--- config.mk ---
export PLATFORM = asap7
export DESIGN_NAME = assert_ctrl_responder_flat
export DESIGN_NICKNAME = d
export VERILOG_FILES = /design/src/rtl/assert_ctrl_responder_if.sv /design/src/rtl/assert_ctrl_responder.sv /design/src/flat_wrapper.sv
export SDC_FILE = /design/constraint.sdc
export NUM_CORES = 1
export LEC_CHECK = 0
export BUFFER_PORTS_ARGS = -buffer_cell BUFx2_ASAP7_75t_R
export CORE_UTILIZATION = 62
export CORNER = BC
export DETAILED_ROUTE_END_ITERATION = 12
export PLACE_DENSITY = 0.86
export SYNTH_ARGS = -nofsm -noshare
export SYNTH_HDL_FRONTEND = slang
export SYNTH_SLANG_ARGS = --single-unit
--- constraint.sdc ---
# times in ps, capacitances in fF
create_clock -name clk -period 810 [get_ports clk]
set_clock_uncertainty 5 [all_clocks]
set_input_delay 40.5 -clock clk [delete_from_list [all_inputs] [get_ports clk]]
set_output_delay 40.5 -clock clk [all_outputs]
set_load 5 [all_outputs]
--- src/rtl/assert_ctrl_responder_if.sv ---
// Command and checker bus between an assertion-control sender and the responder.
interface assert_ctrl_responder_if #(
  parameter int NUM_LEVELS = 4,
  parameter int CNT_W      = 8
);
  logic                  cmd_valid;
  logic                  cmd_ready;
  logic [1:0]            cmd_op;
  logic [NUM_LEVELS-1:0] cmd_levels;
  logic [NUM_LEVELS-1:0] chk_req;
  logic [NUM_LEVELS-1:0] chk_ack;
  logic [NUM_LEVELS-1:0] enabled;
  logic [NUM_LEVELS-1:0] fail_pulse;
  logic [CNT_W-1:0]      fail_count;
  logic                  busy;

  modport master (
    output cmd_valid, cmd_op, cmd_levels, chk_req, chk_ack,
    input  cmd_ready, enabled, fail_pulse, fail_count, busy
  );

  modport slave (
    input  cmd_valid, cmd_op, cmd_levels, chk_req, chk_ack,
    output cmd_ready, enabled, fail_pulse, fail_count, busy
  );
endinterface

--- src/rtl/assert_ctrl_responder.sv ---
// Applies on/off/kill commands to per-level enables and runs one gated req/ack timeout checker per level.
// Commands take effect next cycle; cmd_ready drops for the single flush cycle after each accepted kill.
module assert_ctrl_responder #(
  parameter int NUM_LEVELS = 4,
  parameter int TIMEOUT    = 8,
  parameter int CNT_W      = 8
) (
  input logic                    clk,
  input logic                    rst,
  assert_ctrl_responder_if.slave bus
);
  localparam int TW = $clog2(TIMEOUT + 1);
  localparam int PW = $clog2(NUM_LEVELS + 1);
  localparam int SW = CNT_W + PW;
  localparam logic [SW-1:0] CNT_MAX = SW'({CNT_W{1'b1}});

  localparam logic [1:0] OP_NOP  = 2'b00;
  localparam logic [1:0] OP_ON   = 2'b01;
  localparam logic [1:0] OP_OFF  = 2'b10;
  localparam logic [1:0] OP_KILL = 2'b11;

  typedef enum logic {CTL_READY, CTL_FLUSH} ctl_state_t;
  typedef enum logic {CHK_IDLE, CHK_PEND} chk_state_t;

  ctl_state_t            ctl_q, ctl_d;
  logic [NUM_LEVELS-1:0] enabled_q, enabled_d;
  logic [NUM_LEVELS-1:0] kill_mask_q, kill_mask_d;
  logic                  cmd_fire;
  logic                  kill_fire;

  chk_state_t            chk_q [NUM_LEVELS];
  chk_state_t            chk_d [NUM_LEVELS];
  logic [TW-1:0]         cnt_q [NUM_LEVELS];
  logic [TW-1:0]         cnt_d [NUM_LEVELS];
  logic [NUM_LEVELS-1:0] req_block;
  logic [NUM_LEVELS-1:0] kill_now;
  logic [NUM_LEVELS-1:0] fail_ev;
  logic [NUM_LEVELS-1:0] fail_pulse_q;
  logic [PW-1:0]         fail_num;
  logic [SW-1:0]         count_sum;
  logic [CNT_W-1:0]      fail_count_q, fail_count_d;
  logic                  busy_q, busy_d;

  always_ff @(posedge clk or posedge rst) begin
    if (rst) begin
      ctl_q       <= CTL_READY;
      enabled_q   <= '1;
      kill_mask_q <= '0;
    end else begin
      ctl_q       <= ctl_d;
      enabled_q   <= enabled_d;
      kill_mask_q <= kill_mask_d;
    end
  end

  always_comb begin
    ctl_d       = ctl_q;
    enabled_d   = enabled_q;
    kill_mask_d = kill_mask_q;
    kill_fire   = 1'b0;
    cmd_fire    = bus.cmd_valid && (ctl_q == CTL_READY);
    case (ctl_q)
      CTL_READY: begin
        if (cmd_fire) begin
          case (bus.cmd_op)
            OP_NOP:  ;
            OP_ON:   enabled_d = enabled_q | bus.cmd_levels;
            OP_OFF:  enabled_d = enabled_q & ~bus.cmd_levels;
            OP_KILL: begin
              enabled_d   = enabled_q & ~bus.cmd_levels;
              kill_mask_d = bus.cmd_levels;
              kill_fire   = 1'b1;
              ctl_d       = CTL_FLUSH;
            end
          endcase
        end
      end
      CTL_FLUSH: ctl_d = CTL_READY;
      default:   ctl_d = CTL_READY;
    endcase
  end

  assign req_block = (ctl_q == CTL_FLUSH) ? kill_mask_q : '0;
  assign kill_now  = kill_fire ? bus.cmd_levels : '0;

  // Kill wins over everything on its levels, including a timeout landing on the same edge.
  always_comb begin
    fail_ev = '0;
    busy_d  = 1'b0;
    for (int i = 0; i < NUM_LEVELS; i++) begin
      chk_d[i] = chk_q[i];
      cnt_d[i] = cnt_q[i];
      if (kill_now[i]) begin
        chk_d[i] = CHK_IDLE;
      end else if (chk_q[i] == CHK_IDLE) begin
        if (bus.chk_req[i] && enabled_q[i] && !req_block[i]) begin
          chk_d[i] = CHK_PEND;
          cnt_d[i] = TW'(1);
        end
      end else if (bus.chk_ack[i]) begin
        chk_d[i] = CHK_IDLE;
      end else if (cnt_q[i] == TW'(TIMEOUT)) begin
        chk_d[i]   = CHK_IDLE;
        fail_ev[i] = 1'b1;
      end else begin
        cnt_d[i] = cnt_q[i] + TW'(1);
      end
      if (chk_d[i] == CHK_PEND) busy_d = 1'b1;
    end
  end

  always_comb begin
    fail_num = '0;
    for (int i = 0; i < NUM_LEVELS; i++) begin
      fail_num = fail_num + PW'(fail_ev[i]);
    end
    count_sum    = SW'(fail_count_q) + SW'(fail_num);
    fail_count_d = (count_sum > CNT_MAX) ? CNT_MAX[CNT_W-1:0] : count_sum[CNT_W-1:0];
  end

  always_ff @(posedge clk or posedge rst) begin
    if (rst) begin
      for (int i = 0; i < NUM_LEVELS; i++) begin
        chk_q[i] <= CHK_IDLE;
        cnt_q[i] <= '0;
      end
      fail_pulse_q <= '0;
      fail_count_q <= '0;
      busy_q       <= 1'b0;
    end else begin
      for (int i = 0; i < NUM_LEVELS; i++) begin
        chk_q[i] <= chk_d[i];
        cnt_q[i] <= cnt_d[i];
      end
      fail_pulse_q <= fail_ev;
      fail_count_q <= fail_count_d;
      busy_q       <= busy_d;
    end
  end

  assign bus.cmd_ready  = (ctl_q == CTL_READY);
  assign bus.enabled    = enabled_q;
  assign bus.fail_pulse = fail_pulse_q;
  assign bus.fail_count = fail_count_q;
  assign bus.busy       = busy_q;
endmodule

--- src/flat_wrapper.sv ---
// flat-port wrapper written by rule: the top's interface ports become plain ports
module assert_ctrl_responder_flat 
#(
  parameter int NUM_LEVELS = 4,
  parameter int TIMEOUT    = 8,
  parameter int CNT_W      = 8
)
  (clk, rst, bus_cmd_valid, bus_cmd_op, bus_cmd_levels, bus_chk_req, bus_chk_ack, bus_cmd_ready, bus_enabled, bus_fail_pulse, bus_fail_count, bus_busy);
  assert_ctrl_responder_if #(.NUM_LEVELS(NUM_LEVELS), .CNT_W(CNT_W)) bus_i ();
  input logic clk;
  input logic rst;
  input wire logic [$bits(bus_i.cmd_valid)-1:0] bus_cmd_valid;
  input wire logic [$bits(bus_i.cmd_op)-1:0] bus_cmd_op;
  input wire logic [$bits(bus_i.cmd_levels)-1:0] bus_cmd_levels;
  input wire logic [$bits(bus_i.chk_req)-1:0] bus_chk_req;
  input wire logic [$bits(bus_i.chk_ack)-1:0] bus_chk_ack;
  output wire logic [$bits(bus_i.cmd_ready)-1:0] bus_cmd_ready;
  output wire logic [$bits(bus_i.enabled)-1:0] bus_enabled;
  output wire logic [$bits(bus_i.fail_pulse)-1:0] bus_fail_pulse;
  output wire logic [$bits(bus_i.fail_count)-1:0] bus_fail_count;
  output wire logic [$bits(bus_i.busy)-1:0] bus_busy;
  assign bus_i.cmd_valid = bus_cmd_valid;
  assign bus_i.cmd_op = bus_cmd_op;
  assign bus_i.cmd_levels = bus_cmd_levels;
  assign bus_i.chk_req = bus_chk_req;
  assign bus_i.chk_ack = bus_chk_ack;
  assign bus_cmd_ready = bus_i.cmd_ready;
  assign bus_enabled = bus_i.enabled;
  assign bus_fail_pulse = bus_i.fail_pulse;
  assign bus_fail_count = bus_i.fail_count;
  assign bus_busy = bus_i.busy;
  assert_ctrl_responder #(.NUM_LEVELS(NUM_LEVELS), .TIMEOUT(TIMEOUT), .CNT_W(CNT_W)) u_core (.clk(clk), .rst(rst), .bus(bus_i));
endmodule
* After elaboration in Yosys (flattened, before gate mapping)
Cells that the tools add are included.
Cells by class: equality and inequality tests 15, mux-type cells 64, magnitude comparators 1, reduce and logical (&&, ||, !) cells 25, bitwise gates (word level) 8, add/subtract/negate cells 8
Operator list (number):
- $mux 4 | 18
- $mux 1 | 43
- $add 4x1->4 const B | 4
- $eq 4x4->1 const B | 4
- $ne 2x2->1 const B | 8
- $reduce_and 4->1 | 4
- $gt 11x8->1 const B | 1
- $reduce_bool 2->1 | 5
- $add 8x3->9 | 1
- $logic_and 1x1->1 | 9
- $mux 8 | 1
- $pmux 4 s2 | 1
- $add 3x1->3 | 2
- $reduce_and 3->1 | 2
- $not 1->1 | 5
- $and 4x4->4 | 1
- $eq 2x2->1 const B | 2
- $logic_not 1->1 | 4
- $not 4->4 | 1
- $or 4x4->4 | 1
- $add 1x1->2 | 1
- $eq 2x1->1 const B | 1
- $pmux 1 s2 | 1
- $reduce_or 2->1 | 1
Storage, ports and cells: output and inout port bits 18, register bits 42

* Longest topological paths before layout
Gate-level depths: netlist (run 1).
depth in word-level cells 12, depth in mapped cells 13, gate-level depth less buffers 12

* Worst setup path after synthesis (run 1)
Ideal clock, no wire load.
path type register -> register, from register u_core.ctl_q, to register u_core.fail_count_q[2] (netlist: u_core.bus.fail_count[2]), stages on the path, launching flop included 13, required time 790.4 ps, slack 432.0 ps, library setup time 14.6 ps, data arrival time 358.4 ps, buffers on the path 1, cells stage by stage DFFASRHQNx1 -> BUFx2 -> NAND2x1 -> INVx1 -> NAND2x1 -> AND4x1 -> FAx1 -> NOR2x1 -> OR3x1 -> FAx1 -> XNOR2x2 -> XNOR2x2 -> OR2x2
RTL lines:
- from (decl) | line assert_ctrl_responder.sv:25 | ctl_state_t ctl_q, ctl_d;
- from (signal assigned) | line assert_ctrl_responder.sv:50 | ctl_q <= ctl_d;
- $not 1->1 (no source line)
- $logic_and 1x1->1 | line assert_ctrl_responder.sv:61 | cmd_fire = bus.cmd_valid && (ctl_q == CTL_READY);
- $mux 1 | line assert_ctrl_responder.sv:64 | if (cmd_fire) begin
- $mux 1 * | line assert_ctrl_responder.sv:62 | case (ctl_q)
- $mux 4 * | line assert_ctrl_responder.sv:84 | assign kill_now = kill_fire ? bus.cmd_levels : '0;
- $mux 1 * | line assert_ctrl_responder.sv:93 | if (kill_now[i]) begin
- via u_core.fail_ev[3] | line assert_ctrl_responder.sv:37 | logic [NUM_LEVELS-1:0] fail_ev;
- $add 3x1->3 * | line assert_ctrl_responder.sv:115 | fail_num = fail_num + PW'(fail_ev[i]);
- $add 8x3->9 * | line assert_ctrl_responder.sv:117 | count_sum = SW'(fail_count_q) + SW'(fail_num);
- $gt 11x8->1 | line assert_ctrl_responder.sv:118 | fail_count_d = (count_sum > CNT_MAX) ? CNT_MAX[CNT_W-1:0] : count_sum[CNT_W-1:0];
- $mux 8 * | line assert_ctrl_responder.sv:118
- via u_core.fail_count_d[2] | line assert_ctrl_responder.sv:41 | logic [CNT_W-1:0] fail_count_q, fail_count_d;
- to (signal assigned) | line assert_ctrl_responder.sv:136 | fail_count_q <= fail_count_d;
- to (decl) | line assert_ctrl_responder.sv:41
Mark *: on every way through the listed nets, which the timed path passes. The rest lies on a longest branch. A chain may end at the register's enable or synchronous reset.

* Final worst setup path (run 1)
Same ends and word-level chain as after synthesis.

==> impl_results.md, run 1 <==
* CTS tree: built
* Worst Tran Pin Value at 91.6 ps
* Max Cap Viol at 0
* Die area at 87.2 um^2
* Rel. slew slack at 71.4%
* Layout area overhead at 18.3%
* CP endpoint kind: flip-flop
* PortBufs at 34
* Type of origin of the critical path: flip-flop
* Drt first pass iters at 4
* M4 Usage GRT at 2.63%
* Fmax at 2550 MHz
* Status: finished, final reports clean
* Final hold violations at 0
* Vias in the first global route at 2,165
* Post-CTS Setup Bufs at 0
* Inserted Diodes at 0
* Period Utilization, post-route at 48.4%
* Synth Warn # at 1
* Largest cells by area after synthesis: DFFASRHQNx1 (48%), INVx1 (6.2%), AO21x1 (5.5%), OAI21x1 (4.9%), OR2x2 (4.7%)
* Asr flop ratio synth at 100%
* First-pass GRT wire length at 901 um
* Crit-path cells: NAND2x1, INVx1, NAND2x1, AND4x1, FAx1, NOR2x1, OR3x1, FAx1, XNOR2x2, XNOR2x2, OR2x2
* Die Wd at 9.34 um
* Antenna-violating nets left at 0
* Via density at 6.28
* Maximum VDD drop at 1300 uV
* GRT M3 Usage at 15.4%
* Worst-path cell with the longest stage delay: DFFASRHQNx1
* Yosys reg bits at 42
* PnR worst setup slack at 418 ps
* Post-CTS sizing at 0
* RSZ-0062 raised after global routing: false
* Largest net degree at the start of global routing at 43
* Vias at 2,325
* Maximum clock path buffer count at 2
* Core ar. at 51.2 um^2
* Final setup violation count at 0
* Share of cells above drive strength 1 at 25.8%
* Worst r2r path cells at 11
* Worst path arrival time at 414 ps
* Slew Limit Fails at 0
* Largest area contributor in the netlist: DFFASRHQNx1
* Worst-path fanout max at 16
* Mean Syn Cell Area at 0.138 um^2
* Setup Slack @ Placement at 424 ps
* Most Crowded Layer GR: M2
* CTS sink count at 42
* CTS Buf Count at 5
* Main synth FF type: DFFASRHQNx1
* Min-delay worst type: in2reg
* Synthesized area at 33.4 um^2
* Critical Path RT at 832 ps
* Commonest non-fill, non-tap cells in the layout: INVx1 (47), DFFASRHQNx1 (42), TIEHIx1 (42)
* M2 Use GR at 17.8%
* Clock Latency Late Sink at 41 ps
* DRC at 0
* Initial core utilization at 65.3%
* Total wire length at 531 um
* TNS Setup at 0 ps
* Buffers & Inverters on Critical Path at 1
* Hold path cells at 2
* Static leakage at 19.0 nW
* Final RePlAce weighted congestion at 0.517
* Crit-path leading delay family: simple AND/OR/NAND/NOR gates
* Area share of the largest cell type after synthesis at 47.7%
* Worst R2R Setup Slack at 418 ps
* CTS Root Cell: BUFx2
* Avg WL per Cell at 1.44 um
* Register area share after synthesis at 47.7%
* PwrDens at 6610 mW/mm^2
* Dpl hpwl at 416 um
* # rows at 26
* CP max stage delay at 77 ps
* Hold_buf cts at 0
* Most common cell after layout, fill and taps aside: INVx1
* Cells after synthesis at 242
* Clock transition at path regs at 26 ps
* Global route overflow at 0
* Count of different cell masters after synthesis at 28
* Die Y at 9.34 um
* CP Class: reg2reg
* CTS H-tree lvls at 2
* Fin nets at 336
* I/O Pins at 35
* Final min period at 392 ps
* All-layer global routing usage at 7.84%
* Initial drt markers at 29
* Worst path depth at 11
==> Yosys cell counts, types with 2 or more instances <==
| cell | n |
|---|---|
| INVx1 | 47 |
| OA21x2 | 13 |
| AND4x1 | 10 |
| AO32x1 | 5 |
| BUFx2 | 5 |
| OR4x1 | 5 |
| OR5x1 | 3 |
| BUFx3 | 2 |
| XNOR2x2 | 2 |
| DFFASRHQNx1 | 42 |
| AND5x1 | 3 |
| NOR2x1 | 6 |
| AOI21x1 | 5 |
| OR2x2 | 18 |
| OR3x1 | 10 |
| NAND2x1 | 14 |
| OA211x2 | 4 |
| FAx1 | 2 |
| AND3x1 | 4 |
| OAI21x1 | 14 |
| AO21x1 | 21 |
==> metrics by stage <==
stage	instances	hold WS (ps)	total power, mW	utilization [%]	area [um^2]
3_3_place_gp	362	33.4	0.212	75.5	38.6
5_1_grt	370	5.24	0.269	77.2	39.5
4_1_cts	370	7.52	0.261	77.2	39.5
2_1_floorplan	283	31.0	0.200	-	35.2
3_5_place_dp	362	33.4	0.213	75.5	38.6
6_report	370	8.07	0.261	77.2	39.5
==> power breakdown <==
part           switching [mW]  internal [mW]
logic                  0.0473         0.0452
registers              0.0283         0.0907
clock network          0.0247         0.0250
total                   0.100          0.161
==> worst paths after layout <==
path | endpoint | startpoint
setup / recovery | u_core.bus.fail_count[2] | u_core.ctl_q
hold / removal | u_core.bus.enabled[3] | bus_cmd_op[1]
setup reg to reg | u_core.bus.fail_count[2] | u_core.ctl_q
hold reg to reg | u_core.kill_mask_q[0] | u_core.kill_mask_q[0]
max in group asynchronous | u_core.bus.enabled[1] | rst
min in group asynchronous | u_core.bus.fail_count[3] | rst
==> flip-flops by register name, summed over array words and instances, names as in the netlist <==
signal and cells:
u_core.bus.enabled 4, u_core.bus.fail_pulse 4, u_core.kill_mask_q 4, u_core.ctl_q 1
u_core.chk_q 4, u_core.cnt_q 16, u_core.bus.fail_count 8, u_core.bus.busy 1
==> layout make-up <==
cell class,count,area (um^2)
Sequential cell,42,15.9
Multi-Input combinational cell,144,14.7
Fill cell,283,11.7
Timing Repair Buffer,35,2.57
Inverter,47,2.06
Tie cell,42,1.84
Tap cell,52,1.52
Clock buffer,8,0.889
==> logic make-up after synthesis <==
kind of cell / share of synthesized area, %
AO/OA/AOI/OAI: 20.3
XOR/XNOR: 1.48
adder cells (fa/ha/maj): 1.22
buffers and inverters: 8.12
flip-flops: 47.7
other: 0.131
AND/OR/NAND/NOR: 21.0
==> layer usage <==
layer | wire length, um | vias to the layer above
M7 | 0 | -
M5 | 16 | 0
M2 | 191 | 1246
M3 | 261 | 145
M4 | 61 | 19
M6 | 0 | 0
M1 | - | 915
Note: power is estimated with default switching activity, not from simulation.
==> run 2: changes to the inputs <==
--- a/config.mk
+++ b/config.mk
@@ -5,11 +5,12 @@
 export SDC_FILE = /design/constraint.sdc
 export NUM_CORES = 1
 export LEC_CHECK = 0
+export ABC_AREA = 1
 export BUFFER_PORTS_ARGS = -buffer_cell BUFx2_ASAP7_75t_R
-export CORE_UTILIZATION = 62
+export CORE_UTILIZATION = 58
 export CORNER = BC
 export DETAILED_ROUTE_END_ITERATION = 12
-export PLACE_DENSITY = 0.86
+export PLACE_DENSITY = 0.81
 export SYNTH_ARGS = -nofsm -noshare
 export SYNTH_HDL_FRONTEND = slang
 export SYNTH_SLANG_ARGS = --single-unit
==> constraint.sdc (replaced) <==
# times in ps, capacitances in fF
create_clock -name clk -period 390 [get_ports clk]
set_clock_uncertainty 5 [all_clocks]
set_input_delay 19.5 -clock clk [delete_from_list [all_inputs] [get_ports clk]]
set_output_delay 19.5 -clock clk [all_outputs]
set_load 5 [all_outputs]
==> impl_results.md, run 2 <==
* Final hold violations at 0 (unchanged)
* DRC at 0 (unchanged)
* CTS H-tree lvls at 2 (unchanged)
* Final Non-Filler Cells at 422 (+14%)
* WL M3 at 315 um (+21%)
* CTS tree: built
* Fin nets at 383 (+14%)
* Area of the multi-input gates at 17.9 um^2 (+22%)
* Die area at 99.0 um^2 (+14%)
* DRT M2 WL at 214 um (+12%)
* PortBufs at 34 (unchanged)
* CTS Root Cell: BUFx2
* Status: finished, final reports clean
* CTS sink count at 42 (unchanged)
* Drt first pass iters at 3 (-1)
* Slew Limit Fails at 0 (unchanged)
* Count of different cell masters after synthesis at 23 (-18%)
* Vias in the first global route at 2,444 (+13%)
* Min-delay worst type: in2reg
* FILL cells at 336 (+19%)
* Cells after DPL at 408 (+13%)
* Max Cap Viol at 0 (unchanged)
* Total wire length at 599 um (+13%)
* Final RePlAce weighted congestion at 0.575 (+11%)
* Maximum clock path buffer count at 2 (unchanged)
* Die Wd at 9.95 um (+6.6%)
* Largest reg by FF count: u_core.cnt_q
* HP Start: bus_chk_ack[1]
* Post-CTS sizing at 0 (unchanged)
* Initial core utilization at 59.4% (-5.8 points)
* FF-to-FF Start: u_core.ctl_q
* Dpl hpwl at 498 um (+20%)
* Worst Tran Pin Value at 172 ps (+80.7 ps)
* Main synth FF type: DFFASRHQNx1
* Layout area overhead at 19.8%
* All-layer global routing usage at 8.12% (+0.28 points)
* Largest cells by area after synthesis: DFFASRHQNx1 (43%), NOR2x1 (8.6%), INVx1 (7.5%), OAI21x1 (7.0%), NAND2x1 (5.5%)
* Core Util, Final at 71.2% (-6.0 points)
* Commonest non-fill, non-tap cells in the layout: INVx1 (62), BUFx2 (46), DFFASRHQNx1 (42), TIEHIx1 (42), NOR2x1 (36)
* Hold path cells at 4 (+2)
* Maximum VDD drop at 2130 uV (+64%)
* Synthesized area at 36.7 um^2 (+9.8%)
* Mean Syn Cell Area at 0.133 um^2 (-3.4%)
* Worst r2r path cells at 15 (+4)
* Initial drt markers at 53 (+83%)
* Storage cell area at 15.9 um^2 (unchanged)
* Clock Latency Late Sink at 38 ps (-2 ps)
* DR WL M4 at 54 um (-11%)
* Clock transition at path regs at 25 ps (about the same)
* Register area share after synthesis at 43.4% (-4.3 points)
* Area share of xor/xnor cells in the synthesized design at 1.75% (+0.26 points)
* R2r endpoint: u_core.bus.fail_count[2]
* CP Class: reg2reg
* Post-synthesis simple-gate area fraction at 27.3% (+6.3 points)
* Most common cell after layout, fill and taps aside: INVx1
* PwrDens at 11,900 mW/mm^2 (+80%)
* Setup Slack @ Placement at 15.3 ps (-408 ps)
* Antenna-violating nets left at 0 (unchanged)
* Static leakage at 21.2 nW (+12%)
* Tot Pwr at 0.522 mW (+100%)
* Period Utilization, post-route at 90.4% (+42 points)
* I/O Pins at 35 (unchanged)
* CP endpoint kind: flip-flop
* Share of cells above drive strength 1 at 24.2% (-1.6 points)
* Avg WL per Cell at 1.42 um (-1.1%)
* First-pass GRT wire length at 1.05 mm (+16%)
* Adder-cell area share of the yosys netlist at 1.11% (-0.11 points)
* Core ar. at 61.7 um^2 (+21%)
* Fmax at 2840 MHz (+11%)
* RSZ-0062 raised after global routing: false
* Cell with the most instances after synthesis: INVx1
* Worst-path fanout max at 6 (-10)
* Commonest cells post-synth: INVx1 (63), DFFASRHQNx1 (42), NOR2x1 (36), NAND2x1 (23), OAI21x1 (22)
* Global route overflow at 0 (unchanged)
* PnR worst setup slack at 37.6 ps (-381 ps)
* Area share of the largest cell type after synthesis at 43.4% (-4.3 points)
* Hold EP: u_core.bus.fail_pulse[1]
* Final min period at 352 ps (-39.4 ps)
* Via density at 5.84 (-7.1%)
* Largest net degree at the start of global routing at 28 (-35%)
* Rel. slew slack at 46.2% (-25 points)
* Final setup violation count at 0 (unchanged)
* Complex-gate fraction of the synthesized area at 18.0% (-2.4 points)
* Worst path arrival time at 373 ps (-41 ps)
* Inserted Diodes at 0 (unchanged)
* # rows at 29 (+12%)
* Type of origin of the critical path: flip-flop
* Main combinational cell family by area after synthesis: simple AND/OR/NAND/NOR gates
* CTS Buf Count at 5 (unchanged)
* Asr flop ratio synth at 100% (unchanged)
* Critical Path RT at 411 ps (-421 ps)
* Worst R2R Setup Slack at 38 ps (-381 ps)
* Cells after synthesis at 275 (+14%)
* Die Y at 9.95 um (+6.6%)
* Max FFs per register at 16 (unchanged)
* Vias at 2,463 (+5.9%)
* TNS Setup at 0 ps (unchanged)
* Yosys reg bits at 42 (unchanged)
* Largest area contributor in the netlist: DFFASRHQNx1
* Synth Warn # at 1 (unchanged)
## run 2: cell types whose count changed after synthesis, moves of 5 or more
| cell | before | now |
|---|---|---|
| AND2x2 | 1 | 6 |
| AND3x1 | 4 | 9 |
| AND4x1 | 10 | 0 |
| AO21x1 | 21 | 15 |
| INVx1 | 47 | 63 |
| NAND2x1 | 14 | 23 |
| NAND2x2 | 0 | 5 |
| NOR2x1 | 6 | 36 |
| NOR3x1 | 1 | 8 |
| OAI21x1 | 14 | 22 |
| OR2x2 | 18 | 0 |
| OR3x1 | 10 | 0 |
## run 2: kinds of logic (layout without fill, tap and decap cells)
logic type | count (synthesis) | after routing
simple gates | 98 | 98
buf+inv | 66 | 114
compound gates | 62 | 62
flops | 42 | 42
xor+xnor | 4 | 4
fa+ha+maj | 2 | 2
other cells | 1 | 42
## run 2: layout make-up
class	count	area share, %
Multi-Input combinational cell	166	40.8
Timing Repair Buffer	44	7.47
Inverter	63	6.34
Sequential cell	42	36.2
Tap cell	58	3.85
Clock buffer	7	1.16
Tie cell	42	4.18
## run 2: layer usage
metal  vias to the layer above  GRT usage [%]  share of wire, %
M1                         988              -                 -
M2                        1330           17.9                36
M3                         121           17.0                53
M4                          24           2.52               9.0
M5                           0           2.03               2.5
M6                           0              0                 0
M7                           -              0                 0
## run 2: stage by stage
step | hold WS, ps | instance area (um^2)
after floorplan | 21.8 | 38.7
after global placement | 32.5 | 42.9
after detailed placement | 33.2 | 42.9
after CTS | 3.80 | 43.8
after global routing | 2.60 | 43.9
final | 4.17 | 43.9
## run 2: worst max-delay path by stage
| stage | start | endpoint | slack [ps] | depth (start not counted) |
|---|---|---|---|---|
| 2_1_floorplan | u_core.ctl_q | u_core.bus.fail_count[2] | -19 | 14 |
| 3_3_place_gp | u_core.ctl_q | u_core.bus.fail_count[2] | 22 | 14 |
| 6_report | u_core.ctl_q | u_core.bus.fail_count[2] | 38 | 15 |
| 5_1_grt | u_core.ctl_q | u_core.bus.fail_count[2] | 26 | 15 |
| 4_1_cts | u_core.ctl_q | u_core.bus.fail_count[2] | 11 | 14 |
| 3_5_place_dp | u_core.ctl_q | u_core.bus.fail_count[2] | 15 | 14 |
## run 2: power by group
| group | switching (mW) | internal [mW] | total (mW) | leakage [nW] |
|---|---|---|---|---|
| registers | 0.0477 | 0.188 | 0.236 | 4.62 |
| logic | 0.123 | 0.0905 | 0.214 | 16.3 |
| clock network | 0.0479 | 0.0239 | 0.0718 | 0.304 |
| total | 0.219 | 0.303 | 0.522 | 21.2 |
## run 2: critical path, cell delays in order (launching register included)
cell and delay (ps):
DFFASRHQNx1 52, NAND2x2 22, NOR2x2 11, AND2x4 16, INVx3 6, AND5x2 28
FAx1 35, BUFx3 19, INVx1 13, NAND3x1 23, NOR2x1 16, OAI21x1 20
NAND3x1 14, AOI21x1 29, NAND2x2 16, NAND2x1 10
## run 2: repair_timing
action | CTS | global route
endpoints found under the hold margin | 8 | 0
setup buffers | 0 | 2
setup endpoints to repair | 0 | 5
hold buffers | 5 | 0
==> run 3: changes to the inputs <==
--- a/config.mk
+++ b/config.mk
@@ -7,10 +7,10 @@
 export LEC_CHECK = 0
 export ABC_AREA = 1
 export BUFFER_PORTS_ARGS = -buffer_cell BUFx2_ASAP7_75t_R
-export CORE_UTILIZATION = 58
+export CORE_UTILIZATION = 40
 export CORNER = BC
 export DETAILED_ROUTE_END_ITERATION = 12
-export PLACE_DENSITY = 0.81
+export PLACE_DENSITY_LB_ADDON = 0.12
 export SYNTH_ARGS = -nofsm -noshare
 export SYNTH_HDL_FRONTEND = slang
 export SYNTH_SLANG_ARGS = --single-unit
==> impl_results.md, run 3 (synthesis results as in run 2) <==
* Fmax at 2830 MHz (-0.13%)
* Final hold violations at 0 (unchanged)
* I/O Pins at 35 (unchanged)
* Period Utilization, post-route at 90.5% (+0.12 points)
* Final min period at 353 ps (+0.449 ps)
* Via density at 5.51 (-5.6%)
* Fin nets at 385 (+0.52%)
* Layout area overhead at 21.4%
* Clock Latency Late Sink at 41 ps (+3 ps)
* Rel. slew slack at 39.4% (-6.7 points)
* Worst-path fanout max at 6 (unchanged)
* Total wire length at 622 um (+3.8%)
* Avg WL per Cell at 1.42 um (+0.28%)
* CP endpoint kind: flip-flop
* Worst-path cell with the longest stage delay: DFFASRHQNx1
* CTS tree: built
* Core ar. at 89.8 um^2 (+45%)
* # rows at 35 (+21%)
* RSZ-0062 raised after global routing: false
* Slew Limit Fails at 0 (unchanged)
* Final RePlAce weighted congestion at 0.517 (-10%)
* Most common cell after layout, fill and taps aside: INVx1
* PortBufs at 34 (unchanged)
* Global route overflow at 0 (unchanged)
* CTS H-tree lvls at 2 (unchanged)
* Maximum VDD drop at 2530 uV (+19%)
* Min-delay worst type: in2reg
* Worst path arrival time at 375 ps (+2 ps)
* PnR worst setup slack at 37.2 ps (-0.449 ps)
* Type of origin of the critical path: flip-flop
* PwrDens at 11,900 mW/mm^2 (about the same)
* Largest net degree at the start of global routing at 29 (+3.6%)
* CP Class: reg2reg
* Max Cap Viol at 0 (unchanged)
* CTS sink count at 42 (unchanged)
* Crit-path cells: NAND2x2, NOR2x2, AND2x4, INVx3, AND5x2, FAx1, BUFx3, INVx1, NAND3x1, NOR2x1, OAI21x1, NAND3x1, AOI21x1, NAND2x2, NAND2x1
* Initial drt markers at 29 (-45%)
* Final setup violation count at 0 (unchanged)
* All-layer global routing usage at 6.01% (-2.1 points)
* TNS Setup at 0 ps (unchanged)
* Core Util, Final at 49.6% (-22 points)
* Status: finished, final reports clean
* Final Non-Filler Cells at 437 (+3.6%)
* Largest reg by FF count: u_core.cnt_q
* Worst Tran Pin Value at 194 ps (+21.6 ps)
* Die Y at 11.6 um (+16%)
* Die Wd at 11.6 um (+16%)
* Critical Path RT at 412 ps (about the same)
* CTS Root Cell: BUFx2
* Maximum clock path buffer count at 2 (unchanged)
* CTS Buf Count at 5 (unchanged)
* Clock transition at path regs at 31 ps (+5 ps)
* Post-CTS sizing at 0 (unchanged)
* Inserted Diodes at 0 (unchanged)
* Share of cells above drive strength 1 at 24.8% (+0.62 points)
* Antenna-violating nets left at 0 (unchanged)
* Commonest non-fill, non-tap cells in the layout: INVx1 (62), BUFx2 (46), DFFASRHQNx1 (42), TIEHIx1 (42), NOR2x1 (36)
* Cells after DPL at 420 (+2.9%)
* CP max stage delay at 54 ps (about the same)
* First-pass GRT wire length at 1.05 mm (+0.67%)
* Vias at 2,408 (-2.2%)
* Dpl hpwl at 498 um (about the same)
* Static leakage at 21.5 nW (+1.3%)
* DRC at 0 (unchanged)
* Setup Slack @ Placement at 12.5 ps (-2.82 ps)
* Initial core utilization at 40.8% (-19 points)
* Drt first pass iters at 2 (-1)
* Vias in the first global route at 2,294 (-6.1%)
* Max FFs per register at 16 (unchanged)
* Die area at 134 um^2 (+35%)
run 3: cell types whose count changed in the layout (fill, tap and decap cells not counted), sizes merged:
| cell | previous run | this run |
|---|---|---|
| INV | 63 | 65 |
| BUF | 51 | 52 |
run 3: final cells by class:
cell class                 count  area [um^2]
inverter                      63         2.78
sequential                    42         15.9
timing repair buffer          46         3.44
clock inverter                 2        0.160
multi-input combinational    166         17.9
tie                           42         1.84
clock buffer                   6        0.437
tap                           70         2.04
fill                         522         45.3
run 3: worst paths after layout:
| check | start | end | slack (ps) | cells after the start |
|---|---|---|---|---|
| worst max-delay path | u_core.ctl_q | u_core.bus.fail_count[2] | 37 | 15 |
| worst min-delay path | bus_chk_ack[1] | u_core.bus.fail_pulse[1] | 1 | 4 |
| worst max register to register | u_core.ctl_q | u_core.bus.fail_count[2] | 37 | 15 |
| worst min register to register | u_core.kill_mask_q[1] | u_core.kill_mask_q[1] | 33 | 1 |
| max in group asynchronous | rst | u_core.cnt_q[3] | 287 | 3 |
| min in group asynchronous | rst | u_core.bus.fail_count[7] | 16 | 2 |
run 3: worst max-delay path, delay by kind of cell, from the launching register on:
family	cells	cell delay [ps]
adder cells (fa/ha/maj)	1	34
buffers and inverters	3	37
AO/OA/AOI/OAI	2	49
flip-flops	1	54
AND/OR/NAND/NOR	9	157
run 3: layer usage:
layer / vias to the layer above / routed length (um) / track usage [%]
M1: 994 / - / -
M2: 1313 / 265 / 14.0
M3: 84 / 295 / 11.7
M4: 17 / 45 / 2.20
M5: 0 / 15 / 1.54
M6: 0 / 0 / 0
M7: - / 0 / 0
run 3: repair_timing:
action / in CTS / in global routing
endpoints found under the setup margin: 0 / 7
setup buffers: 0 / 3
endpoints found under the hold margin: 10 / 1
hold buffers: 5 / 1
run 3: where the power goes:
group          total [mW]  internal (mW)  switching (mW)
Combinational       0.213         0.0907           0.122
Sequential          0.235          0.188          0.0469
Clock              0.0801         0.0239          0.0562
Total               0.528          0.303           0.226
run 3: through the flow:
| stage | total power, mW | cell area, um^2 | hold slack, ps |
|---|---|---|---|
| CTS | 0.532 | 44.2 | 0.491 |
| detailed placement | 0.453 | 43.2 | 32.8 |
| global route | 0.549 | 44.5 | 1.38 |
| global placement | 0.452 | 43.2 | 32.7 |
| finish | 0.528 | 44.5 | 1.33 |
| floorplan | 0.417 | 38.7 | 21.8 |
